[src/rtl/imem_port_arbiter_pkg.sv]
// Shared types and constants for the instruction-memory port arbiter.
package imem_pkg;

    localparam int IMEM_ADDR_BITS = 12;

    // Requester identity; also the encoding held in the round-robin pointer.
    typedef enum logic {
        PORT_IF = 1'b0,
        PORT_LD = 1'b1
    } port_e;

    // Access granted last cycle whose response is delivered this cycle.
    typedef struct packed {
        logic  valid;
        port_e port;
        logic  err;
        logic  we;
    } pend_t;

endpackage

[src/rtl/imem_port_arbiter_if.sv]
// Bundle of fetch, loader and BRAM signals around the arbiter.
interface imem_port_arbiter_if
    import imem_pkg::*;
#(
    parameter int ADDR_BITS = IMEM_ADDR_BITS
);
    // Fetch port
    logic                 if_req;
    logic [31:0]          if_addr;
    logic                 if_gnt;
    logic                 if_flush;
    logic                 if_rvalid;
    logic [31:0]          if_rdata;
    logic                 if_err;
    // Loader / debug port
    logic                 ld_req;
    logic                 ld_we;
    logic [31:0]          ld_addr;
    logic [31:0]          ld_wdata;
    logic                 ld_gnt;
    logic                 ld_rvalid;
    logic                 ld_err;
    logic [31:0]          ld_rdata;
    // BRAM side
    logic                 mem_en;
    logic                 mem_we;
    logic [ADDR_BITS-1:0] mem_addr;
    logic [31:0]          mem_wdata;
    logic [31:0]          mem_rdata;

    // Environment side: requesters and the BRAM itself.
    modport master (
        output if_req, if_addr, if_flush,
        output ld_req, ld_we, ld_addr, ld_wdata,
        output mem_rdata,
        input  if_gnt, if_rvalid, if_rdata, if_err,
        input  ld_gnt, ld_rvalid, ld_rdata, ld_err,
        input  mem_en, mem_we, mem_addr, mem_wdata
    );

    // Arbiter side.
    modport slave (
        input  if_req, if_addr, if_flush,
        input  ld_req, ld_we, ld_addr, ld_wdata,
        input  mem_rdata,
        output if_gnt, if_rvalid, if_rdata, if_err,
        output ld_gnt, ld_rvalid, ld_rdata, ld_err,
        output mem_en, mem_we, mem_addr, mem_wdata
    );

endinterface

[src/rtl/imem_port_arbiter_rr_arb2.sv]
// Two-requester round-robin arbiter; on contention the port not granted last wins.
module rr_arb2
    import imem_pkg::*;
#(
    parameter bit RESET_LAST_LOADER = 1'b1
) (
    input  logic clk,
    input  logic rst,
    input  logic req_if,
    input  logic req_ld,
    output logic gnt_if,
    output logic gnt_ld
);

    port_e last_gnt;

    // Combinational grant: a lone requester always wins, contention alternates.
    always_comb begin
        gnt_if = req_if && (!req_ld || (last_gnt == PORT_LD));
        gnt_ld = req_ld && (!req_if || (last_gnt == PORT_IF));
    end

    // Pointer moves only when something is granted.
    always_ff @(posedge clk or posedge rst) begin
        if (rst) begin
            last_gnt <= RESET_LAST_LOADER ? PORT_LD : PORT_IF;
        end else if (gnt_if) begin
            last_gnt <= PORT_IF;
        end else if (gnt_ld) begin
            last_gnt <= PORT_LD;
        end
    end

endmodule

[src/rtl/imem_port_arbiter.sv]
// Shares one synchronous instruction BRAM between fetch (read-only) and loader (read/write).
module imem_port_arbiter
    import imem_pkg::*;
#(
    parameter int ADDR_BITS         = IMEM_ADDR_BITS,
    parameter bit RESET_LAST_LOADER = 1'b1
) (
    input  logic                clk,
    input  logic                rst,
    imem_port_arbiter_if.slave  bus
);

    logic        gnt_if;
    logic        gnt_ld;
    logic [31:0] sel_addr;
    logic        in_range;
    logic        unused_addr_lsbs;
    logic [31:0] resp_data;
    pend_t       pend_d;
    pend_t       pend_q;

    rr_arb2 #(
        .RESET_LAST_LOADER (RESET_LAST_LOADER)
    ) u_arb (
        .clk    (clk),
        .rst    (rst),
        .req_if (bus.if_req),
        .req_ld (bus.ld_req),
        .gnt_if (gnt_if),
        .gnt_ld (gnt_ld)
    );

    // Winner selection, range check and BRAM drive.
    always_comb begin
        sel_addr         = gnt_ld ? bus.ld_addr : bus.if_addr;
        in_range         = (sel_addr[31:ADDR_BITS+2] == '0);
        unused_addr_lsbs = ^sel_addr[1:0];
        bus.if_gnt       = gnt_if;
        bus.ld_gnt       = gnt_ld;
        bus.mem_en       = (gnt_if || gnt_ld) && in_range;
        bus.mem_we       = gnt_ld && in_range && bus.ld_we;
        bus.mem_addr     = sel_addr[ADDR_BITS+1:2];
        bus.mem_wdata    = bus.ld_wdata;
    end

    // Next pending response; a fetch flushed at grant time is never queued.
    always_comb begin
        pend_d = '0;
        if (gnt_if || gnt_ld) begin
            pend_d.valid = !(gnt_if && bus.if_flush);
            pend_d.port  = gnt_ld ? PORT_LD : PORT_IF;
            pend_d.err   = !in_range;
            pend_d.we    = gnt_ld && bus.ld_we;
        end
    end

    // Pending-response register; reset drops any in-flight response.
    always_ff @(posedge clk or posedge rst) begin
        if (rst) begin
            pend_q <= '0;
        end else begin
            pend_q <= pend_d;
        end
    end

    // Route the response to its port; writes and errors return zero data.
    always_comb begin
        resp_data     = (pend_q.err || pend_q.we) ? '0 : bus.mem_rdata;
        bus.if_rvalid = pend_q.valid && (pend_q.port == PORT_IF) && !bus.if_flush;
        bus.ld_rvalid = pend_q.valid && (pend_q.port == PORT_LD);
        bus.if_err    = bus.if_rvalid && pend_q.err;
        bus.ld_err    = bus.ld_rvalid && pend_q.err;
        bus.if_rdata  = bus.if_rvalid ? resp_data : '0;
        bus.ld_rdata  = bus.ld_rvalid ? resp_data : '0;
    end

endmodule

[src/flat_wrapper.sv]
// flat-port wrapper written by rule: the top's interface ports become plain ports
module imem_port_arbiter_flat import imem_pkg::*;
#(
    parameter int ADDR_BITS         = IMEM_ADDR_BITS,
    parameter bit RESET_LAST_LOADER = 1'b1
)
  (clk, rst, bus_if_req, bus_if_addr, bus_if_flush, bus_ld_req, bus_ld_we, bus_ld_addr, bus_ld_wdata, bus_mem_rdata, bus_if_gnt, bus_if_rvalid, bus_if_rdata, bus_if_err, bus_ld_gnt, bus_ld_rvalid, bus_ld_rdata, bus_ld_err, bus_mem_en, bus_mem_we, bus_mem_addr, bus_mem_wdata);
  imem_port_arbiter_if #(.ADDR_BITS(ADDR_BITS)) bus_i ();
  input  logic clk;
  input  logic rst;
  input wire logic [$bits(bus_i.if_req)-1:0] bus_if_req;
  input wire logic [$bits(bus_i.if_addr)-1:0] bus_if_addr;
  input wire logic [$bits(bus_i.if_flush)-1:0] bus_if_flush;
  input wire logic [$bits(bus_i.ld_req)-1:0] bus_ld_req;
  input wire logic [$bits(bus_i.ld_we)-1:0] bus_ld_we;
  input wire logic [$bits(bus_i.ld_addr)-1:0] bus_ld_addr;
  input wire logic [$bits(bus_i.ld_wdata)-1:0] bus_ld_wdata;
  input wire logic [$bits(bus_i.mem_rdata)-1:0] bus_mem_rdata;
  output wire logic [$bits(bus_i.if_gnt)-1:0] bus_if_gnt;
  output wire logic [$bits(bus_i.if_rvalid)-1:0] bus_if_rvalid;
  output wire logic [$bits(bus_i.if_rdata)-1:0] bus_if_rdata;
  output wire logic [$bits(bus_i.if_err)-1:0] bus_if_err;
  output wire logic [$bits(bus_i.ld_gnt)-1:0] bus_ld_gnt;
  output wire logic [$bits(bus_i.ld_rvalid)-1:0] bus_ld_rvalid;
  output wire logic [$bits(bus_i.ld_rdata)-1:0] bus_ld_rdata;
  output wire logic [$bits(bus_i.ld_err)-1:0] bus_ld_err;
  output wire logic [$bits(bus_i.mem_en)-1:0] bus_mem_en;
  output wire logic [$bits(bus_i.mem_we)-1:0] bus_mem_we;
  output wire logic [$bits(bus_i.mem_addr)-1:0] bus_mem_addr;
  output wire logic [$bits(bus_i.mem_wdata)-1:0] bus_mem_wdata;
  assign bus_i.if_req = bus_if_req;
  assign bus_i.if_addr = bus_if_addr;
  assign bus_i.if_flush = bus_if_flush;
  assign bus_i.ld_req = bus_ld_req;
  assign bus_i.ld_we = bus_ld_we;
  assign bus_i.ld_addr = bus_ld_addr;
  assign bus_i.ld_wdata = bus_ld_wdata;
  assign bus_i.mem_rdata = bus_mem_rdata;
  assign bus_if_gnt = bus_i.if_gnt;
  assign bus_if_rvalid = bus_i.if_rvalid;
  assign bus_if_rdata = bus_i.if_rdata;
  assign bus_if_err = bus_i.if_err;
  assign bus_ld_gnt = bus_i.ld_gnt;
  assign bus_ld_rvalid = bus_i.ld_rvalid;
  assign bus_ld_rdata = bus_i.ld_rdata;
  assign bus_ld_err = bus_i.ld_err;
  assign bus_mem_en = bus_i.mem_en;
  assign bus_mem_we = bus_i.mem_we;
  assign bus_mem_addr = bus_i.mem_addr;
  assign bus_mem_wdata = bus_i.mem_wdata;
  imem_port_arbiter #(.ADDR_BITS(ADDR_BITS), .RESET_LAST_LOADER(RESET_LAST_LOADER)) u_core (.clk(clk), .rst(rst), .bus(bus_i));
endmodule
[config.mk]
export PLATFORM = ihp-sg13g2
export DESIGN_NAME = imem_port_arbiter_flat
export DESIGN_NICKNAME = d
export VERILOG_FILES = /design/src/rtl/imem_port_arbiter_pkg.sv /design/src/rtl/imem_port_arbiter_if.sv /design/src/rtl/imem_port_arbiter_rr_arb2.sv /design/src/rtl/imem_port_arbiter.sv /design/src/flat_wrapper.sv
export SDC_FILE = /design/constraint.sdc
export NUM_CORES = 1
export LEC_CHECK = 0
export BUFFER_PORTS_ARGS = -buffer_cell sg13g2_buf_2
export CAP_MARGIN = 20
export CORE_MARGIN = 25
export CORE_UTILIZATION = 30
export DETAILED_ROUTE_END_ITERATION = 8
export GPL_TIMING_DRIVEN = 0
export PLACE_DENSITY = 0.95
export RECOVER_POWER = 100
export SLEW_MARGIN = 20
export SYNTH_ARGS = -nofsm -noshare
export SYNTH_HDL_FRONTEND = slang
export SYNTH_SLANG_ARGS = --single-unit
[constraint.sdc]
create_clock -name clk -period 1.45 [get_ports clk]
set_input_delay 0.145 -clock clk [delete_from_list [all_inputs] [get_ports clk]]
set_output_delay 0.145 -clock clk [all_outputs]
set_load 0.05 [all_outputs]
==> results of run 1 <==
placed cells by master (no fill, tap or decap):
cell type	count
nand2_2	1
nor2_2	1
a21oi_2	1
o21ai_1	1
a21oi_1	2
nor2_1	71
nor4_2	3
and2_1	2
buf_2	110
or4_1	4
nand2b_1	1
inv_4	1
buf_1	154
dfrbpq_1	5
nor4_1	5
mux2_2	4
buf_8	1
buf_4	3
inv_1	6
nor3_1	1
nand2_1	38
mux2_1	8
final timing paths:
| kind | from | endpoint | cells after the start |
|---|---|---|---|
| worst max-delay path | u_core.u_arb.last_gnt$_DFFE_PP1P_ | bus_mem_addr[5] | 7 |
| worst min-delay path | bus_ld_we | u_core.pend_q[0]$_DFF_PP0_ | 2 |
| worst max register to register | u_core.u_arb.last_gnt$_DFFE_PP1P_ | u_core.pend_q[0]$_DFF_PP0_ | 6 |
| worst min register to register | u_core.u_arb.last_gnt$_DFFE_PP1P_ | u_core.u_arb.last_gnt$_DFFE_PP1P_ | 1 |
| max in group asynchronous | rst | u_core.pend_q[1]$_DFF_PP0_ | 2 |
| min in group asynchronous | rst | u_core.u_arb.last_gnt$_DFFE_PP1P_ | 2 |
repair_timing:
| item | 4_1_cts | 5_1_grt |
|---|---|---|
| gates resized for setup | 0 | 1 |
| setup endpoints to repair | 0 | 6 |
| hold buffers | 0 | 0 |
routing by layer:
layer | up-vias | wire [um] | track usage (%) | share of wire (%)
Metal5 | - | 0 | 0 | 0
Metal2 | 854 | 6500 | 23.0 | 51
Metal1 | 1039 | - | - | -
Metal4 | 0 | 183 | 0 | 1.4
Metal3 | 34 | 5980 | 16.0 | 47
worst max-delay path: stages, from the launching register on:
cell	delay, ns
dfrbpq_1	0.21
nand2b_1	0.09
nand2_2	0.10
inv_4	0.08
buf_8	0.09
buf_2	0.13
mux2_1	0.19
buf_2	0.14
cells by family (layout without fill, tap and decap cells):
| kind of cell | Yosys count | after routing | share of synthesized area [%] |
|---|---|---|---|
| compound gates | 4 | 4 | 2.19 |
| mux | 12 | 12 | 11.8 |
| flops | 5 | 5 | 12.8 |
| simple gates | 127 | 127 | 53.8 |
| buf+inv | 48 | 275 | 19.4 |
report_power, final:
group | internal [mW] | total [mW] | switching [mW]
sequential | 0.196 | 0.201 | 0.00454
clock | 0.0773 | 0.114 | 0.0366
combinational | 0.173 | 0.500 | 0.327
area by class of cell:
type / count / area share (%)
buffer: 42 / 8.82
clock buffer: 3 / 1.16
clock inverter: 1 / 0.145
inverter: 6 / 1.01
multi-input combinational: 143 / 34.4
sequential: 5 / 6.51
timing repair buffer: 223 / 48.0
stage by stage:
stage	power [mW]	util (%)
2_1_floorplan	0.514	-
3_3_place_gp	0.706	64.2
3_5_place_dp	0.724	65.4
4_1_cts	0.840	66.2
5_1_grt	0.854	62.9
6_report	0.814	62.9
state kept, by name, indices dropped and copies added (netlist names):
register and count:
u_core.u_arb.last_gnt 1, u_core.pend_q 4
cells in the mapped netlist, drive strengths merged:
cell type  count
nand2b         1
nor4           8
and2           2
or4            4
buf           42
a21oi          3
dfrbpq         5
mux2          12
nand2         39
inv            6
o21ai          1
nor2          72
nor3           1
==> impl_metrics.tcl, run 1 <==
set metrics [dict create \
    status "completed" \
    vias 1927 \
    dp_cells 419 \
    fp.dieH_um 130 \
    die_w_um 130 \
    cts_setup_buffers 0 \
    clk_latency_ns 0.16 \
    max_freq_mhz 753 \
    cts_buffers 3 \
    clockBufferDepth 2 \
    tightest_slew_ns 0.252 \
    power.density_nw_per_um2 216 \
    coreArea_um2 5990 \
    synth.yosys.warnings 1 \
    cp-end-kind "primary output" \
    vdd_drop_max_v 0.00296 \
    drt_iter0_markers 112 \
    drv_fanout 0 \
    leakage_nw 146 \
    grt_usage_pct 9.57 \
    taps 0 \
    syn_area_um2 1910 \
    fin_skew_ns 0.000408 \
    via_per_inst 4.56 \
    rrSetupSlack_ns 0.54 \
    antenna_left 0 \
    drive_gt1_share_pct 29.6 \
    max_cap_viol_count 0 \
    synth-seq-area-share_pct 12.8 \
    dp_hpwl_um 12000 \
    maxSlewViolCount 0 \
    tns_ns 0 \
    area.growth.synth_to_final_pct 97.2 \
    crit_type "register to primary output" \
    io_buffers 213 \
    post-route-period-util_pct 91.6 \
    drc 0 \
    min_path_type "input port to register" \
    firstDrtPassIters 4 \
    first_global_vias 1967 \
    h-tree-depth 1 \
    nets 558 \
    dp_slack_ns 0.211 \
    whs_ns 0.140 \
    syn_inst 196 \
    grt_overflow 0 \
    diodes 0 \
    synth_nets 330 \
    final_cells 423 \
    synth_seq_cells 5 \
    cts.sinks 5 \
    grt_pass1_wl_um 17100 \
    antenna_found_initial 0 \
    clk_root_buffer_cell "buf_4" \
    synth_area_per_cell_um2 9.74 \
    rows 20 \
    crit_fanout 8 \
    multi_input_area_um2 1290 \
    min_period_ns 1.33 \
    setup_viol 0 \
    cp-start-kind "register" \
    hold_viol 0 \
    cts_tree "done" \
    num-fill-cells 429 \
    die_area_um2 16800 \
    ios 250 \
    layout_setup_ws_ns 0.121 \
    gp_congestion 0.637 \
    worst_ep_required_time_ns 1.31 \
    yosys.area.top_type "nor2_1" \
    finalInstanceArea_um2 3760 \
    cp.arrival_ns 1.18 \
    grt_start_max_net_pins 9 \
    rsz0062_at_grt "false" \
    start_util_pct 31.9 \
    ys_types 21 \
    synth_top_area_share_pct 27.0 \
    drt-total-wl_um 12700 \
    wire_per_inst_um 29.9 \
    synthTopCellsByArea "nor2_1 (27%), nand2_1 (14%), buf_1 (13%)" \
    postPlaceCellArea_um2 3910 \
    register_area_um2 245 \
    clk_pin_slew_ns 0.03 \
    slew_headroom_pct 89.9 \
]
Note: power is estimated with default switching activity, not from simulation.
==> inputs of run 2 (changes only) <==
--- a/config.mk
+++ b/config.mk
@@ -13,6 +13,7 @@
 export GPL_TIMING_DRIVEN = 0
 export PLACE_DENSITY = 0.95
 export RECOVER_POWER = 100
+export SETUP_SLACK_MARGIN = 0.4
 export SLEW_MARGIN = 20
 export SYNTH_ARGS = -nofsm -noshare
 export SYNTH_HDL_FRONTEND = slang
==> run 2 against run 1 <==
Against the previous run: the run now fails in 5_1_grt; synthesized cell count is the same; area after synthesis unchanged.
==> impl_metrics.tcl, run 2 <==
set metrics [dict create \
    die_w_um 130 \
    cts.sinks 5 \
    cts_buffers 3 \
    endpoint_type "output port" \
    grt_start_max_net_pins 9 \
    ys_types 21 \
    synth_area_per_cell_um2 9.74 \
    gp_congestion 0.637 \
    synth_top_area_share_pct 27.0 \
    cts_hold_buffers 0 \
    dp_hpwl_um 12000 \
    status "aborted with a tool error" \
    start_util_pct 31.9 \
    synth_nets 330 \
    clk_root_buffer_cell "buf_4" \
    crit_endpoint "bus_mem_en" \
    clockBufferDepth 2 \
    synth_seq_cells 5 \
    yosys.area.top_type "nor2_1" \
    synthFlopType "dfrbpq_1" \
    h-tree-depth 1 \
    syn_area_um2 1910 \
    synthTopCellsByArea "nor2_1 (27%), nand2_1 (14%), buf_1 (13%)" \
    fp.dieH_um 130 \
    error_message "[ERROR DPL-0038] Utilization greater than 100%, impossible to legalize" \
    rows 20 \
    synth-seq-area-share_pct 12.8 \
    synth.yosys.warnings 1 \
    failed_stage "5_1_grt" \
    io_buffers 213 \
    synth_most_common_cell "nor2_1" \
    ios 250 \
    syn_inst 196 \
    synth.top_cells.by_count "nor2_1 (71), nand2_1 (38), buf_1 (35), mux2_1 (8), buf_2 (6)" \
]
run 2: what timing repair did:
action,CTS
setup buffers,15
endpoints found under the setup margin,72
endpoints found under the hold margin,0
pin swaps,36
gates resized for setup,237
run 2: cells by family after synthesis:
logic type	Yosys count	synth area share [%]
buf+inv	48	19.4
mux	12	11.8
compound gates	4	2.19
simple gates	127	53.8
flops	5	12.8
run 2: metrics by stage:
stage          worst slack (ns)  utilization [%]  area, um2  instances
2_1_floorplan             0.481                -       1910        196
3_5_place_dp              0.211             65.4       3910        419
4_1_cts                   0.342             90.6       5420        438
3_3_place_gp              0.432             64.2       3840        409
==> inputs of run 3 (changes only) <==
--- a/config.mk
+++ b/config.mk
@@ -7,13 +7,12 @@
 export LEC_CHECK = 0
 export BUFFER_PORTS_ARGS = -buffer_cell sg13g2_buf_2
 export CAP_MARGIN = 20
-export CORE_MARGIN = 25
-export CORE_UTILIZATION = 30
+export CORE_AREA = 25 25 116 119
 export DETAILED_ROUTE_END_ITERATION = 8
+export DIE_AREA = 0 0 141 144
 export GPL_TIMING_DRIVEN = 0
-export PLACE_DENSITY = 0.95
+export PLACE_DENSITY_LB_ADDON = 0.15
 export RECOVER_POWER = 100
-export SETUP_SLACK_MARGIN = 0.4
 export SLEW_MARGIN = 20
 export SYNTH_ARGS = -nofsm -noshare
 export SYNTH_HDL_FRONTEND = slang
==> run 3 against run 2 <==
Against the previous run: the flow now finishes without violations.
==> impl_metrics.tcl, run 3 (same netlist as run 1, synthesis figures left out) <==
set metrics [dict create \
    maxSlewViolCount 0 \
    rrSetupSlack_ns 0.66 \
    dp_slack_ns 0.0833 \
    drive_gt1_share_pct 32.6 \
    slew_headroom_pct 89.9 \
    drc 0 \
    slowest_stage "buf_1" \
    clk_root_buffer_cell "buf_4" \
    swShare_pct 44.6 \
    gp_congestion 0.616 \
    path_buf_inv 3 \
    finalInstanceArea_um2 3800 \
    rsz0062_at_grt "false" \
    ios 250 \
    status "completed" \
    switching_power_mw 0.361 \
    dp_hpwl_um 11200 \
    antenna_found_initial 0 \
    crit_family "buffers and inverters" \
    h-tree-depth 1 \
    antenna_left 0 \
    path_cells "nor2_2 -> buf_2 -> buf_1 -> nand2_1 -> nor2_1 -> buf_1" \
    hold_end "u_core.pend_q[3]$_DFF_PP0_" \
    cpPeakStageDelay_ns 0.23 \
    path_depth 6 \
    metal3_length_um 5700 \
    largestRegisters "u_core.pend_q: 4 flops, u_core.u_arb.last_gnt: 1 flops" \
    nets 558 \
    cp-start-kind "register" \
    r2r-end "u_core.pend_q[1]$_DFF_PP0_" \
    drt_iter0_markers 64 \
    layout_setup_ws_ns 0.157 \
    cts_setup_buffers 0 \
    drt-total-wl_um 12000 \
    die_area_um2 20300 \
    via_per_inst 4.29 \
    cp-end-kind "primary output" \
    drv_fanout 0 \
    min_path_type "input port to register" \
    rr_worst_depth 5 \
    firstDrtPassIters 4 \
    holdPathStages 2 \
    setup_viol 0 \
    area.growth.synth_to_final_pct 99.2 \
    cts_tree "done" \
    vias 1814 \
    tightest_slew_ns 0.254 \
    cts_hold_buffers 0 \
    crit_fanout 8 \
    worst_path_most_repeated_cell "buf_1" \
    num-fill-cells 593 \
    power.density_nw_per_um2 213 \
    cts_resized 2 \
    routed.top_layer "Metal4" \
    tns_ns 0 \
    diodes 0 \
    wire_per_inst_um 28.5 \
    power_frac_comb_pct 61.3 \
    die_w_um 141 \
    p_int_mw 0.448 \
    hold_viol 0 \
    post-route-period-util_pct 89.2 \
    clk_latency_ns 0.16 \
    r2r-start "u_core.u_arb.last_gnt$_DFFE_PP1P_" \
    io_buffers 213 \
    cts.sinks 5 \
    grt_start_max_net_pins 9 \
    seq_power_share_pct 24.8 \
    clk_pin_slew_ns 0.03 \
    crit_type "register to primary output" \
    start_util_pct 23.3 \
    first_global_vias 1952 \
    grt_usage_pct 7.63 \
    clockBufferDepth 2 \
    min_from "bus_if_flush" \
    cts_buffers 3 \
    taps 0 \
    cp.arrival_ns 1.15 \
    coreArea_um2 8190 \
    worst_ep_required_time_ns 1.31 \
    grt_pass1_wl_um 16200 \
    grt_overflow 0 \
    final_cell_mix "buf_1 (141), buf_2 (122), nor2_1 (71)" \
    vdd_drop_max_v 0.00136 \
    final_util_pct 46.5 \
    whs_ns 0.140 \
    postPlaceCellArea_um2 3920 \
    max_cap_viol_count 0 \
    final_common_cell "buf_1" \
    min_period_ns 1.29 \
    fin_skew_ns 0.00151 \
    fp.dieH_um 144 \
    rows 24 \
    largest_reg_flops 4 \
    drt-metal2-wl_um 6310 \
    leakage_nw 283 \
    largest-register "u_core.pend_q" \
    metal4_length_um 41 \
    clockPowerShare_pct 14.0 \
    max_freq_mhz 773 \
]
==> run 3: how the worst max path moves through the flow <==
| stage | start | endpoint |
|---|---|---|
| after CTS | u_core.u_arb.last_gnt$_DFFE_PP1P_ | bus_mem_addr[10] |
| after floorplan | u_core.pend_q[2]$_DFF_PP0_ | bus_if_rdata[10] |
| after global routing | u_core.pend_q[1]$_DFF_PP0_ | bus_if_rdata[2] |
| after detailed placement | u_core.u_arb.last_gnt$_DFFE_PP1P_ | bus_mem_addr[10] |
| after global placement | bus_ld_addr[22] | bus_mem_we |
| final | u_core.pend_q[1]$_DFF_PP0_ | bus_ld_rdata[16] |
==> run 3: metal layers <==
metal	vias to the layer above	GRT usage (%)
Metal4	0	0
Metal2	766	18.2
Metal5	-	0
Metal1	1044	-
Metal3	4	12.8
==> run 3: area by class of cell <==
| cell class | instances | area [um2] | share of cell area (%) |
|---|---|---|---|
| clock inverters | 1 | 5.44 | 0.143 |
| inverters | 6 | 38.1 | 1.00 |
| plain buffers | 42 | 332 | 8.73 |
| clock buffers | 3 | 43.5 | 1.15 |
| flip-flops and latches | 5 | 245 | 6.44 |
| repair buffers | 223 | 1850 | 48.5 |
| multi-input cells | 143 | 1290 | 34.0 |
==> run 3: through the flow <==
step	cells	total power, mW
3_5_place_dp	420	0.721
2_1_floorplan	196	0.514
6_report	423	0.809
5_1_grt	423	0.855
4_1_cts	424	0.837
3_3_place_gp	409	0.708
==> run 3: power groups by stage <==
| stage | logic, mW | clock network [mW] | registers, mW |
|---|---|---|---|
| 2_1_floorplan | 0.313 | 0 | 0.201 |
| 3_3_place_gp | 0.506 | 0 | 0.202 |
| 3_5_place_dp | 0.519 | 0 | 0.202 |
| 4_1_cts | 0.522 | 0.115 | 0.201 |
| 5_1_grt | 0.529 | 0.124 | 0.202 |
| 6_report | 0.495 | 0.113 | 0.201 |
==> inputs of run 4 (changes only) <==
--- a/config.mk
+++ b/config.mk
@@ -8,6 +8,7 @@
 export BUFFER_PORTS_ARGS = -buffer_cell sg13g2_buf_2
 export CAP_MARGIN = 20
 export CORE_AREA = 25 25 116 119
+export CTS_CLUSTER_SIZE = 5
 export DETAILED_ROUTE_END_ITERATION = 8
 export DIE_AREA = 0 0 141 144
 export GPL_TIMING_DRIVEN = 0
==> constraint.sdc (replaced) <==
create_clock -name clk -period 1.2 [get_ports clk]
set_input_delay 0.12 -clock clk [delete_from_list [all_inputs] [get_ports clk]]
set_output_delay 0.12 -clock clk [all_outputs]
set_load 0.05 [all_outputs]
==> run 4 against run 3 <==
Against the previous run: global-route usage grew 0.054 points; first-iteration DRC count up 17%; clock power up 20%; sequential cell count is the same; setup slack lost 0.11 ns; critical path depth is the same; largest cell class unchanged.
==> impl_metrics.tcl, run 4 (same netlist as run 1, synthesis figures left out) <==
set metrics [dict create \
    grt_overflow 0 \
    max_cap_viol_count 0 \
    rsz0062_at_grt "true" \
    p_int_mw 0.584 \
    slew_headroom_pct 90.1 \
    layout_setup_ws_ns 0.0518 \
    vdd_drop_max_v 0.00217 \
    fp.dieH_um 144 \
    grt_usage_pct 7.69 \
    ios 250 \
    dp_hpwl_um 11200 \
    final_common_cell "buf_2" \
    grt_start_max_net_pins 9 \
    area.growth.synth_to_final_pct 122 \
    cp.arrival_ns 1.03 \
    largest_reg_flops 4 \
    first_global_vias 1964 \
    num-fill-cells 548 \
    nets 567 \
    largestRegisters "u_core.pend_q: 4 flops, u_core.u_arb.last_gnt: 1 flops" \
    switching_power_mw 0.447 \
    final_cell_mix "buf_2 (148), buf_1 (91), nor2_1 (65)" \
    die_area_um2 20300 \
    clockBufferDepth 2 \
    drc 0 \
    whs_ns 0.117 \
    drt-metal2-wl_um 6720 \
    crit_type "register to primary output" \
    final_util_pct 51.8 \
    largest-register "u_core.pend_q" \
    start_util_pct 23.3 \
    clk_latency_ns 0.16 \
    post-route-period-util_pct 95.7 \
    drive_gt1_share_pct 47.7 \
    tns_ns 0 \
    io_buffers 213 \
    drv_fanout 0 \
    cts_buffers 3 \
    min_path_type "input port to register" \
    cts_hold_buffers 0 \
    max_freq_mhz 871 \
    power.density_nw_per_um2 243 \
    swShare_pct 43.3 \
    clk_root_buffer_cell "buf_4" \
    cp-start-kind "register" \
    antenna_left 0 \
    diodes 0 \
    die_w_um 141 \
    total_power_mw 1.03 \
    routed.top_layer "Metal4" \
    rrSetupSlack_ns 0.38 \
    h-tree-depth 1 \
    rows 24 \
    cts_tree "done" \
    wire_per_inst_um 29.0 \
    seq_power_share_pct 23.7 \
    cts.sinks 5 \
    status "completed" \
    fin_skew_ns 0.00153 \
    taps 0 \
    tightest_slew_ns 0.248 \
    metal4_length_um 118 \
    worst_ep_required_time_ns 1.08 \
    firstDrtPassIters 4 \
    via_per_inst 4.32 \
    maxSlewViolCount 0 \
    gp_congestion 0.616 \
    metal3_length_um 5690 \
    drt-total-wl_um 12500 \
    grt_pass1_wl_um 16300 \
    register_area_um2 247 \
    crit_fanout 8 \
    dp_slack_ns -0.142 \
    drt_iter0_markers 75 \
    clockPowerShare_pct 13.2 \
    clk_pin_slew_ns 0.03 \
    power_frac_comb_pct 63.1 \
    antenna_found_initial 0 \
    min_period_ns 1.15 \
    cp-end-kind "primary output" \
    vias 1865 \
    coreArea_um2 8190 \
    multi_input_area_um2 1320 \
    hold_viol 0 \
    leakage_nw 272 \
    setup_viol 0 \
]
[run 4: cell count changes in the layout (fill, tap and decap cells not counted)]
cell | before | now
buf_2 | 122 | 148
nor2_2 | 1 | 7
buf_8 | 2 | 8
nand2_2 | 1 | 3
buf_1 | 141 | 91
nor2_1 | 71 | 65
nand2_1 | 38 | 36
buf_4 | 3 | 30
dfrbpq_1 | 5 | 4
dfrbpq_2 | 0 | 1
[run 4: final cells by class]
| type | instances | share of cell area (%) |
|---|---|---|
| Timing Repair Buffer | 232 | 53.1 |
| Multi-Input combinational cell | 143 | 31.2 |
| Buffer | 42 | 7.83 |
| Sequential cell | 5 | 5.82 |
| Clock buffer | 3 | 1.03 |
| Inverter | 6 | 0.899 |
| Clock inverter | 1 | 0.128 |
[run 4: power by group through the flow]
stage	registers (mW)	logic, mW	clock network (mW)
2_1_floorplan	0.243	0.379	0
3_3_place_gp	0.244	0.612	0
3_5_place_dp	0.244	0.627	0
4_1_cts	0.243	0.645	0.139
5_1_grt	0.246	0.692	0.150
6_report	0.245	0.650	0.136
[run 4: metal layers]
| layer | up-vias | global-route usage, % |
|---|---|---|
| Metal3 | 14 | 12.9 |
| Metal4 | 0 | 0 |
| Metal5 | - | 0 |
| Metal2 | 790 | 18.4 |
| Metal1 | 1061 | - |
[run 4: stage by stage]
step                      instances  cell area (um2)
final                           432             4240
after global routing            432             4240
after CTS                       423             4030
after detailed placement        420             3920
after global placement          409             3840
after floorplan                 196             1910
[run 4: critical path, stage by stage, from the launching register on]
cell and delay, ns:
dfrbpq_1 0.18, nor2_2 0.10, buf_2 0.12, buf_4 0.11
nand2_1 0.10, nor2_1 0.11, buf_4 0.16
[run 4: path summary, 6_finish.rpt]
kind,startpoint,to,cells past startpoint
min in group asynchronous,rst,u_core.u_arb.last_gnt$_DFFE_PP1P_,2
worst max register to register,u_core.u_arb.last_gnt$_DFFE_PP1P_,u_core.pend_q[1]$_DFF_PP0_,6
worst max-delay path,u_core.pend_q[1]$_DFF_PP0_,bus_ld_rdata[10],6
worst min register to register,u_core.u_arb.last_gnt$_DFFE_PP1P_,u_core.u_arb.last_gnt$_DFFE_PP1P_,1
worst min-delay path,bus_if_flush,u_core.pend_q[3]$_DFF_PP0_,2
max in group asynchronous,rst,u_core.pend_q[2]$_DFF_PP0_,2
[run 4: timing repair]
action                     CTS  global route
pin swaps                    1             2
setup endpoints to repair   58            63
cloned                       0             0
setup buffers                0             9
gates resized for setup     14            43
